**config.mk**
```make
export PLATFORM = ihp-sg13g2
export DESIGN_NAME = ram_read_streamer
export DESIGN_NICKNAME = d
export VERILOG_FILES = /design/src/rtl/ram_stream_pkg.sv /design/src/rtl/ram_stream_skid.sv /design/src/rtl/ram_read_streamer.sv
export SDC_FILE = /design/constraint.sdc
export NUM_CORES = 1
export LEC_CHECK = 0
export BUFFER_PORTS_ARGS = -buffer_cell sg13g2_buf_2
export CAP_MARGIN = 10
export CORE_MARGIN = 20
export CORE_UTILIZATION = 60
export DETAILED_ROUTE_END_ITERATION = 8
export HOLD_SLACK_MARGIN = 0.03
export PLACE_DENSITY = 0.85
export RECOVER_POWER = 100
export SKIP_LAST_GASP = 1
export SYNTH_ARGS = -nofsm -noshare
export SYNTH_HDL_FRONTEND = slang
export SYNTH_SLANG_ARGS = --single-unit
```
**constraint.sdc**
```tcl
create_clock -name read_clock -period 2 [get_ports read_clock]
set_clock_uncertainty 0.2 [all_clocks]
set_input_delay 0.1 -clock read_clock [delete_from_list [all_inputs] [get_ports read_clock]]
set_output_delay 0.1 -clock read_clock [all_outputs]
set_load 0.02 [all_outputs]
```
**src/rtl/ram_stream_pkg.sv**
```systemverilog
// ram_stream_pkg: widths and FSM states shared by the RAM read and write sequencers
package ram_stream_pkg;
    localparam int DATA_W_DEF = 8;
    localparam int ADDR_W_DEF = 6;
    typedef enum logic [1:0] {IDLE, RUN, DRAIN} state_t;
endpackage

```
**src/rtl/ram_stream_skid.sv**
```systemverilog
// ram_stream_skid: 2-entry FIFO carrying each RAM byte with its end-of-burst flag
module ram_stream_skid #(
    parameter int DATA_W = ram_stream_pkg::DATA_W_DEF
) (
    input  logic              clk_w,
    input  logic              reset,
    input  logic              push,
    input  logic [DATA_W-1:0] push_data,
    input  logic              push_last,
    input  logic              pop,
    output logic [1:0]        count,
    output logic [DATA_W-1:0] data,
    output logic              last
);
    logic [DATA_W-1:0] mem [2];
    logic [1:0]        lst;
    logic              wr, rd;
    always_ff @(posedge clk_w) begin
        if (reset) begin
            mem[0] <= '0;
            mem[1] <= '0;
            lst    <= '0;
            wr     <= 1'b0;
            rd     <= 1'b0;
            count  <= 2'd0;
        end else begin
            if (push) begin
                mem[wr] <= push_data;
                lst[wr] <= push_last;
                wr      <= ~wr;
            end
            if (pop) rd <= ~rd;
            count <= count + {1'b0, push} - {1'b0, pop};
        end
    end
    assign data = mem[rd];
    assign last = lst[rd];
endmodule

```
**src/rtl/ram_read_streamer.sv**
```systemverilog
// ram_read_streamer: streams a burst of bytes from a registered-read RAM onto a ready/valid port
module ram_read_streamer #(
    parameter int DATA_W = ram_stream_pkg::DATA_W_DEF,
    parameter int ADDR_W = ram_stream_pkg::ADDR_W_DEF
) (
    input  logic              read_clock,
    input  logic              reset,
    input  logic              start,
    input  logic [ADDR_W-1:0] base_addr,
    input  logic [ADDR_W:0]   length,
    output logic [ADDR_W-1:0] read_addr,
    input  logic [DATA_W-1:0] q,
    output logic [DATA_W-1:0] out_data,
    output logic              out_valid,
    input  logic              out_ready,
    output logic              out_last,
    output logic              busy,
    output logic              done
);
    import ram_stream_pkg::*;
    state_t            state, state_n;
    logic [ADDR_W-1:0] ptr;
    logic [ADDR_W:0]   remaining;
    logic [1:0]        fifo_count;
    logic              inflight, inflight_last, zl_done;
    logic              accept, zero_req, pop, issue, last_issue, drain_done;
    // Issue only while the FIFO plus the byte still in the RAM pipe leaves room, so it never overflows
    always_comb begin
        accept     = state == IDLE && start && length != '0;
        zero_req   = state == IDLE && start && length == '0;
        pop        = out_valid && out_ready;
        issue      = state == RUN && ({1'b0, fifo_count} + {2'b00, inflight}) < (3'd2 + {2'b00, pop});
        last_issue = issue && remaining == (ADDR_W+1)'(1);
        drain_done = state == DRAIN && pop && out_last && fifo_count == 2'd1 && !inflight;
        state_n    = accept ? RUN : last_issue ? DRAIN : drain_done ? IDLE : state;
    end
    always_ff @(posedge read_clock) begin
        if (reset) begin
            state         <= IDLE;
            ptr           <= '0;
            remaining     <= '0;
            inflight      <= 1'b0;
            inflight_last <= 1'b0;
            zl_done       <= 1'b0;
        end else begin
            state         <= state_n;
            inflight      <= issue;
            inflight_last <= last_issue;
            zl_done       <= zero_req;
            if (accept) begin
                ptr       <= base_addr;
                remaining <= length;
            end else if (issue) begin
                ptr       <= ptr + ADDR_W'(1);
                remaining <= remaining - (ADDR_W+1)'(1);
            end
        end
    end
    ram_stream_skid #(.DATA_W(DATA_W)) u_skid (
        .clk_w    (read_clock),
        .reset    (reset),
        .push     (inflight),
        .push_data(q),
        .push_last(inflight_last),
        .pop      (pop),
        .count    (fifo_count),
        .data     (out_data),
        .last     (out_last)
    );
    assign read_addr = ptr;
    assign out_valid = fifo_count != 2'd0;
    assign busy      = state != IDLE;
    assign done      = zl_done | drain_done;
endmodule

```
==> impl_results.md, run 1 <==
- Share of Yosys cell area claimed by the top area cell type: 49.8%
- Hold Crit Endpoint: u_skid.mem[0][1]
- Worst R2R Setup Slack: 0.26 ns
- Final Setup Violations: 0
- Count of input and output buffers: 42
- DRC marker count from the first detailed-route iteration: 179
- Number of distinct standard cells referenced by the synthesized netlist: 35
- Required time at the endpoint of the critical path: 1.91 ns
- Remaining antenna violation count after routing: 0
- Pin count of the biggest net entering global routing: 9
- H-tree lvl count: 3
- First-pass GRT wire length: 13.9 mm
- Number of global-route vias before repair: 2237
- Antenna violations before repair: 0
- Outcome: completed
- Type of element launching the critical path: primary input
- Clock transition at the registers of the reported paths: 0.05 ns
- Dominant register cell in the synthesized netlist: sg13g2_dfrbpq_1
- Vias after detailed routing: 2188
- Capturing element type of the critical path: flop
- Total gr overflow: 0
- Total CTS buffers: 9
- Total routing resource utilization after global routing: 8.50%
- Reg2reg path depth: 8
- Final net count: just under 400
- Register bit count reported by yosys: 41
- P&R area growth vs syn: 29.2%
- Clock sink total: 41
- I/O pin total: 43
- Worst-Skew Late Latency: 0.23 ns
- Top cells by area in the synthesized netlist: sg13g2_dfrbpq_1 (50%), sg13g2_nand2_1 (9.2%), sg13g2_a21oi_1 (7.6%)
- Final cycle utilization of the critical path: 93.5%
- RD Place Congestion: 0.522
- Die Span X: 122 µm
- Placeable core region: 6170 µm²
- Sequential cell area in the final layout: 2010 µm²
- Number of antenna cells inserted: 0
- Count of fill cells added during filler insertion: 252
- Clock tree from TritonCTS: done
- Avg WL per Cell: 22.9 µm
- DRT Pass-1 Iters: 4
- Worst Hold Depth: 2
- Number of placement rows: 20
- Leakage power: 88.7 nW
- Worst-Margin Slew: about 0.31 ns
- Startpoint-to-endpoint class of the critical path: in2reg
- Clock root buffer: sg13g2_buf_4
- Multi-input combinational cell area: 1810 µm²
- Number of hold violations in the final report: 0
- Final Total Pwr: 1.86 mW
- Fin util: 84.5%
- Upper clock frequency limit: 535 MHz
- Max Fanout on Critical Path: 8
- Peak supply drop: between 3 and 4 mV
- Fin crit period: 1.87 ns
- Dominant cell type by area after synthesis: sg13g2_dfrbpq_1
- Tap cell instance count: 0
- DRC viols: 0
- Slew HR: 87.7%
- Sequential area share after synthesis: between 40% and 50%
- Critical R2R Capture: read_addr[3]
- Warnings from Yosys: 1
- Number of buffers inserted by post-CTS setup repair: 0
- Maximum count of clock buffers along a single path: 2
- Synthesized area per cell: 16.1 µm²
- Effective utilization at floorplan: between 60% and 70%
- Arrival time of the worst setup path: roughly 1.8 ns
- Floorplan die height: around 120 µm
- Post-DP HPWL: roughly 6 mm
- Combined area of all synthesized cells: between 4000 and 5000 µm²
- Pins over their fanout limit: 0
- Maximum capacitance violations: 0
- Proportion of layout cells with a drive suffix above 1: 10.3%
- Setup TNS: 0 ns
- Via density: 5.79
- Unrepaired setup endpoints after global routing: false
- Total wire length: 8.67 mm
- Number of instances in the synthesized netlist: roughly 250
- Startpoint of the worst hold path: u_skid.mem[0][1]
- Pwr/cell area: 357 nW/µm²
- Worst min-delay path class: reg2reg
- Area of the die: 14900 µm²
- Worst reg2reg startpoint: state[1]
- Total count of max-transition violations in the final report: 0
repair_timing:
| item | CTS | global route |
|---|---|---|
| setup endpoints to repair | 0 | 1 |
| resized for setup | 0 | 1 |
| hold buffers | 25 | 0 |
| endpoints found under the hold margin | 34 | 0 |
through the flow:
step / setup WS (ns) / std cells / hold slack (ns) / area (µm²)
detailed placement: 0.522 / 337 / 0.0680 / 4700
CTS: 0.113 / 378 / 0.103 / 5270
global route: 0.0368 / 378 / 0.123 / 5210
floorplan: 0.782 / 291 / 0.000860 / 4330
finish: 0.131 / 378 / 0.103 / 5210
global placement: 0.593 / 337 / 0.0649 / 4700
power by group:
group	total, mW	internal (mW)	switching (mW)
Clock	0.381	0.176	0.205
Sequential	1.21	1.17	0.0342
Combinational	0.272	0.119	0.153
Total	1.86	1.47	0.392
worst max path at each step:
stage                         start      endpoint  depth (start not counted)
final                     length[6]  read_addr[3]                          9
after global routing      length[6]  read_addr[3]                          9
after CTS                 length[1]  read_addr[3]                          9
after detailed placement   state[1]  remaining[5]                          7
after global placement     state[1]  remaining[0]                          7
after floorplan            state[0]  remaining[5]                          6
cells by family after synthesis:
group	Yosys count	share of synthesized area [%]
XOR/XNOR	4	1.44
multiplexers	9	4.05
buffers and inverters	23	4.63
other	1	0.180
AO/OA/AOI/OAI	67	17.3
flip-flops	41	49.8
AND/OR/NAND/NOR	106	22.6
flip-flops by register name, summed over array words and instances (netlist names), named ones only:
signal         cells
u_skid.mem        16
remaining          7
read_addr          6
state              2
u_skid.count       2
u_skid.lst         2
inflight           1
inflight_last      1
u_skid.rd          1
u_skid.wr          1
zl_done            1
synth_stat cells, types with 2 or more instances:
library cell,instances
sg13g2_a21oi_1,34
sg13g2_o21ai_1,11
sg13g2_nor3_2,2
sg13g2_nand2b_1,4
sg13g2_mux2_1,9
sg13g2_or2_1,5
sg13g2_nor2b_1,3
sg13g2_a221oi_1,9
sg13g2_nand2_1,51
sg13g2_dfrbpq_1,41
sg13g2_inv_1,11
sg13g2_buf_4,3
sg13g2_a22oi_1,7
sg13g2_nor2_1,10
sg13g2_xnor2_1,2
sg13g2_nor4_1,3
sg13g2_nand3_1,4
sg13g2_nor2_2,2
sg13g2_buf_1,7
sg13g2_a21o_1,2
sg13g2_and2_1,8
sg13g2_xor2_1,2
sg13g2_a21oi_2,3
sg13g2_nor3_1,6
sg13g2_and3_1,2
worst max-delay path, stage by stage:
cell and delay (ns):
sg13g2_dlygate4sd3_1 0.36, sg13g2_buf_1 0.09, sg13g2_nor4_2 0.16, sg13g2_nand2_2 0.18, sg13g2_a221oi_1 0.19, sg13g2_buf_2 0.17, sg13g2_o21ai_1 0.09, sg13g2_a21oi_1 0.08
sg13g2_dlygate4sd3_1 0.38
final cells by class:
type,instances,area share (%)
flip-flops and latches,41,38.5
multi-input cells,186,34.7
repair buffers,83,16.7
clock buffers,9,2.51
inverters,11,1.15
clock inverters,7,0.731
tie cells,41,5.71
cell usage in the layout, fill, tap and decap left out, types with 10 or more instances in the layout:
cell type and count:
sg13g2_buf_1 36, sg13g2_dlygate4sd3_1 25, sg13g2_nor2_1 10, sg13g2_buf_2 22
sg13g2_o21ai_1 11, sg13g2_nand2_1 51, sg13g2_inv_1 18, sg13g2_dfrbpq_1 41
sg13g2_a21oi_1 36, sg13g2_tiehi 41
layer usage:
layer   up-vias  global-route usage [%]  wire length, µm
Metal1     1107                       -                -
Metal2      996                    23.3             4700
Metal3       83                    12.0             3510
Metal4        2                   0.163              458
Metal5        -                       0               10
No activity file was read; power rests on OpenSTA's default activity.
==> inputs of run 2 (changes only) <==
CORE_MARGIN = not set   (was 20)
CORE_UTILIZATION = 45   (was 60)
PLACE_DENSITY = 0.66   (was 0.85)
==> run 2 against run 1 <==
  * Critical path depth down 1
  * Combinational power down 2%
  * Die area up 13%
  * Critical endpoint is now remaining[3]
==> impl_results.md, run 2 (same netlist as run 1, synthesis figures left out) <==
- Unrepaired setup endpoints after global routing: false
- Maximum count of clock buffers along a single path: 2 (unchanged)
- Design Area, Final: 5230 µm² (+0.21%)
- Post-CTS Resized: 0 (unchanged)
- Outcome: completed
- Internal portion of total power: 1.47 mW (about the same)
- Switching part of the total power: 20.5% (-0.55 points)
- Required time at the endpoint of the critical path: 1.88 ns (-0.03 ns)
- First-pass GRT wire length: 12.9 mm (-6.8%)
- Worst min-delay path class: reg2reg
- Count of hold-fix buffers inserted at cts: 27 (+8.0%)
- Worst-case setup slack after placement: 0.544 ns (+0.0215 ns)
- Count of fill cells added during filler insertion: 469 (+86%)
- Worst path top cell family by delay: buffers and inverters
- Antenna violations before repair: 0 (unchanged)
- Final cycle utilization of the critical path: 88.0% (-5.5 points)
- DP Area: 4700 µm² (unchanged)
- Fraction of power consumed by sequential logic: 65.3% (+0.4 points)
- Final setup slack of the worst path: 0.240 ns (+0.109 ns)
- Clock transition at the registers of the reported paths: 0.05 ns (about the same)
- RD Place Congestion: 0.491 (-5.9%)
- Via density: 5.51 (-4.9%)
- Proportion of layout cells with a drive suffix above 1: 9.21% (-1.1 points)
- Effective utilization at floorplan: 47.3% (-18 points)
- H-tree lvl count: 3 (unchanged)
- Sequential cell area in the final layout: 2010 µm² (unchanged)
- Number of placement rows: 24 (+20%)
- Post-DP HPWL: 5.84 mm (-3.1%)
- Number of flip-flops under the largest register name: 16 (unchanged)
- DRC marker count from the first detailed-route iteration: 167 (-6.7%)
- Total CTS buffers: 9 (unchanged)
- Placeable core region: 8530 µm² (+38%)
- Clock power share: 20.3% (-0.2 points)
- Capturing element type of the critical path: flop
- Total count of max-transition violations in the final report: 0 (unchanged)
- Final Total Pwr: 1.85 mW (-0.64%)
- Most common cell after layout, fill and taps aside: sg13g2_nand2_1
- Fin util: 61.2% (-23 points)
- Final Setup Violations: 0 (unchanged)
- Switching power: 0.379 mW (-3.2%)
- CP peak stage delay: 0.36 ns (-0.02 ns)
- Final net count: 400 (+0.50%)
- Number of antenna cells inserted: 0 (unchanged)
- Clock tree from TritonCTS: done
- Die Span X: 130 µm (+6.3%)
- Number of global-route vias before repair: 2154 (-3.7%)
- I/O pin total: 43 (unchanged)
- DRC viols: 0 (unchanged)
- Combinational cell fraction of total power: 14.4% (-0.2 points)
- Number of hold violations in the final report: 0 (unchanged)
- Clock root buffer: sg13g2_buf_4
- Maximum capacitance violations: 0 (unchanged)
- Reg with most FFs: u_skid.mem
- Pins over their fanout limit: 0 (unchanged)
- Area of the die: 16800 µm² (+13%)
- Vias after detailed routing: 2092 (-4.4%)
- Max Fanout on Critical Path: 8 (unchanged)
- Tap cell instance count: 0 (unchanged)
- Slew HR: 88.2% (+0.44 points)
- Floorplan die height: 130 µm (+6.3%)
- Commonest cells after routing, fill and taps aside: sg13g2_nand2_1 (52), sg13g2_dfrbpq_1 (41), sg13g2_tiehi (41), sg13g2_a21oi_1 (37), sg13g2_buf_1 (36)
- Setup TNS: 0 ns (unchanged)
- Startpoint-to-endpoint class of the critical path: in2reg
- Number of non-filler instances in the completed layout: 380 (+0.53%)
- Type of element launching the critical path: primary input
- Total gr overflow: 0 (unchanged)
- Worst Hold Depth: 2 (unchanged)
- Critical path's slowest cell: sg13g2_dlygate4sd3_1
- Arrival time of the worst setup path: 1.64 ns (-0.14 ns)
- Number of placed cells counting well taps: 337 (unchanged)
- Logic depth of the worst setup path including buffers: 8 (-1)
- Worst-Skew Late Latency: 0.23 ns (about the same)
- Leakage power: 230 nW (+160%)
- P&R area growth vs syn: 29.5%
- Clock sink total: 41 (unchanged)
- Fin crit period: 1.76 ns (-0.109 ns)
- Reg2reg path depth: 6 (-2)
- Hold_ws: 0.101 ns (-0.00225 ns)
- Worst-Margin Slew: 0.297 ns (-0.0110 ns)
- Avg WL per Cell: 21.0 µm (-8.5%)
- Count of input and output buffers: 42 (unchanged)
- DRT Pass-1 Iters: 4 (unchanged)
- Number of buffers inserted by post-CTS setup repair: 0 (unchanged)
- Upper clock frequency limit: 568 MHz (+6.2%)
- Pwr/cell area: 354 nW/µm² (-0.84%)
- Remaining antenna violation count after routing: 0 (unchanged)
- Total wire length: 7.98 mm (-8.0%)
- Pin count of the biggest net entering global routing: 9 (unchanged)
- Peak supply drop: 3.43 mV (-4.0%)
- Crit path buffers/inverters: 3 (-1)
- Cells along the critical path: dlygate4sd3_1 > buf_1 > nor4_1 > nand2_1 > a221oi_1 > buf_1 > a21oi_1 > a221oi_1
- Total routing resource utilization after global routing: 6.71% (-1.8 points)
- Multi-input combinational cell area: 1790 µm² (-1.2%)
-- run 2: area by class of cell --
| class | instances | area share, % |
|---|---|---|
| clock buffer | 9 | 2.50 |
| clock inverter | 7 | 0.729 |
| timing repair buffer | 85 | 17.3 |
| sequential | 41 | 38.4 |
| tie | 41 | 5.69 |
| inverter | 11 | 1.15 |
| multi-input combinational | 186 | 34.2 |
-- run 2: path summary, 6_finish.rpt --
path / start / to / slack, ns
worst min-delay path: u_skid.mem[1][6] / u_skid.mem[1][6] / 0.10
worst max-delay path: length[1] / remaining[3] / 0.24
worst min register to register: u_skid.mem[1][6] / u_skid.mem[1][6] / 0.10
worst max register to register: inflight / u_skid.mem[1][1] / 0.41
-- run 2: layer usage --
layer / global-route usage [%] / wire length [µm]
Metal2: 18.0 / 4320
Metal3: 9.87 / 3370
Metal4: 0 / 295
Metal5: 0 / 0
-- run 2: power by group through the flow --
stage,clock network (mW),registers [mW],logic [mW]
detailed placement,0,1.22,0.244
global route,0.418,1.21,0.298
floorplan,0,1.22,0.172
CTS,0.390,1.21,0.277
global placement,0,1.22,0.244
finish,0.376,1.21,0.267
-- run 2: worst register-to-register path, stage by stage (launching register included) --
cell and delay (ns):
sg13g2_dfrbpq_1 0.23, sg13g2_buf_1 0.17, sg13g2_and2_1 0.19, sg13g2_buf_1 0.16
sg13g2_nand2_1 0.08, sg13g2_a21oi_1 0.06, sg13g2_dlygate4sd3_1 0.38
==> inputs of run 3 (changes only) <==
CORE_UTILIZATION = 60   (was 45)
PLACE_DENSITY = 0.85   (was 0.66)
==> run 3 against run 2 <==
  * Final area shrank 0.45%
  * Final cell count shrank 0.53%
  * Utilization grew 19 points
  * Sequential cell count is the same
  * Maximum frequency shrank 1.6%
  * First-iteration DRC count shrank 9.6%
  * Critical path depth is the same
  * Worst hold slack is essentially flat
  * Largest cell class unchanged
  * Largest power group unchanged
==> impl_results.md, run 3 (same netlist as run 1, synthesis figures left out) <==
- Die Span X: 117 µm (-9.8%)
- Number of buffers inserted by post-CTS setup repair: 0 (unchanged)
- Worst min-delay path class: reg2reg
- Total CTS buffers: 9 (unchanged)
- Worst R2R Setup Slack: 0.36 ns (-0.05 ns)
- Final cycle utilization of the critical path: 89.4% (+1.4 points)
- Antenna violations before repair: 0 (unchanged)
- Effective utilization at floorplan: 62.3% (+15 points)
- Total routing resource utilization after global routing: 8.42% (+1.7 points)
- Maximum capacitance violations: 0 (unchanged)
- Capturing element type of the critical path: flop
- Post-DP HPWL: 6.07 mm (+4.0%)
- Hold_ws: 0.100 ns (-0.0000640 ns)
- Startpoint-to-endpoint class of the critical path: in2reg
- Pin count of the biggest net entering global routing: 9 (unchanged)
- Peak supply drop: 1.94 mV (-43%)
- Clock tree from TritonCTS: done
- Most common cell after layout, fill and taps aside: sg13g2_nand2_1
- Vias after detailed routing: 2164 (+3.4%)
- Pins over their fanout limit: 0 (unchanged)
- P&R area growth vs syn: 28.9%
- Reg with most FFs: u_skid.mem
- Number of flip-flops under the largest register name: 16 (unchanged)
- DRC viols: 0 (unchanged)
- Floorplan die height: 117 µm (-9.8%)
- Clock transition at the registers of the reported paths: 0.04 ns (about the same)
- Unrepaired setup endpoints after global routing: false
- Final Total Pwr: 1.84 mW (-0.29%)
- Maximum count of clock buffers along a single path: 2 (unchanged)
- Tap cell instance count: 0 (unchanged)
- Number of hold violations in the final report: 0 (unchanged)
- Pwr/cell area: 355 nW/µm² (+0.16%)
- Number of placement rows: 21 (-13%)
- Remaining antenna violation count after routing: 0 (unchanged)
- H-tree lvl count: 3 (unchanged)
- Type of element launching the critical path: primary input
- Post-CTS Resized: 0 (unchanged)
- Outcome: completed
- Clock root buffer: sg13g2_buf_4
- Slew HR: 86.4% (-1.8 points)
- Commonest cells after routing, fill and taps aside: sg13g2_nand2_1 (52), sg13g2_dfrbpq_1 (41), sg13g2_tiehi (41), sg13g2_a21oi_1 (37), sg13g2_buf_1 (37)
- Required time at the endpoint of the critical path: 1.88 ns (about the same)
- Placeable core region: 6480 µm² (-24%)
- Max Fanout on Critical Path: 8 (unchanged)
- Number of placed cells counting well taps: 337 (unchanged)
- Final net count: 398 (-0.50%)
- Area of the die: 13700 µm² (-19%)
- Worst-Margin Slew: 0.341 ns (+0.0444 ns)
- Proportion of layout cells with a drive suffix above 1: 9.26% (+0.049 points)
- Via density: 5.72 (+4.0%)
- Avg WL per Cell: 21.7 µm (+3.5%)
- Number of antenna cells inserted: 0 (unchanged)
- Number of global-route vias before repair: 2178 (+1.1%)
- Setup TNS: 0 ns (unchanged)
- Arrival time of the worst setup path: 1.67 ns (+0.03 ns)
- First-pass GRT wire length: 13.2 mm (+2.1%)
- Fin crit period: 1.79 ns (+0.0282 ns)
- Clock sink total: 41 (unchanged)
- Fin util: 80.3% (+19 points)
- Total count of max-transition violations in the final report: 0 (unchanged)
- Leakage power: 109 nW (-53%)
- Final Setup Violations: 0 (unchanged)
- Number of non-filler instances in the completed layout: 378 (-0.53%)
- Total wire length: 8.21 mm (+2.9%)
- Total gr overflow: 0 (unchanged)
- I/O pin total: 43 (unchanged)
- Worst-Skew Late Latency: 0.22 ns (about the same)
- Upper clock frequency limit: 559 MHz (-1.6%)
- DRC marker count from the first detailed-route iteration: 151 (-9.6%)
- DRT Pass-1 Iters: 4 (unchanged)
- Count of hold-fix buffers inserted at cts: 25 (-7.4%)
- RD Place Congestion: 0.506 (+3.1%)
- Count of input and output buffers: 42 (unchanged)
## run 3: metrics by stage
| step | setup slack (ns) | instance area [µm²] |
|---|---|---|
| after global placement | 0.568 | 4700 |
| final | 0.212 | 5200 |
| after detailed placement | 0.480 | 4700 |
| after CTS | 0.359 | 5270 |
| after global routing | 0.151 | 5200 |
| after floorplan | 0.782 | 4330 |
## run 3: path summary, 6_finish.rpt
| path | from | end | cells past startpoint |
|---|---|---|---|
| setup / recovery | length[1] | remaining[3] | 8 |
| hold / removal | u_skid.mem[0][2] | u_skid.mem[0][2] | 2 |
| setup reg to reg | u_skid.count[0] | read_addr[1] | 6 |
| hold reg to reg | u_skid.mem[0][2] | u_skid.mem[0][2] | 2 |
## run 3: power breakdown
part | internal (mW) | switching (mW) | total, mW
sequential | 1.17 | 0.0342 | 1.21
clock | 0.176 | 0.190 | 0.366
combinational | 0.117 | 0.152 | 0.269
total | 1.47 | 0.376 | 1.84
## run 3: layout make-up
class | count | area, µm²
fillers | 280 | 1280
repair buffers | 83 | 867
clock inverters | 7 | 38.1
flip-flops and latches | 41 | 2010
clock buffers | 9 | 131
tie cells | 41 | 298
inverters | 11 | 59.9
multi-input cells | 186 | 1800
## run 3: routing by layer
layer / routed length (µm) / up-vias / global-route usage [%]
Metal1: - / 1109 / -
Metal3: 3100 / 84 / 10.8
Metal5: 0 / - / 0
Metal4: 479 / 0 / 0.626
Metal2: 4630 / 971 / 24.1
## run 3: worst max-delay path, stage by stage
cell	delay [ns]
sg13g2_dlygate4sd3_1	0.36
sg13g2_buf_1	0.09
sg13g2_nor4_2	0.14
sg13g2_nand2_1	0.23
sg13g2_a221oi_1	0.34
sg13g2_buf_1	0.21
sg13g2_a21oi_1	0.06
sg13g2_a221oi_1	0.14
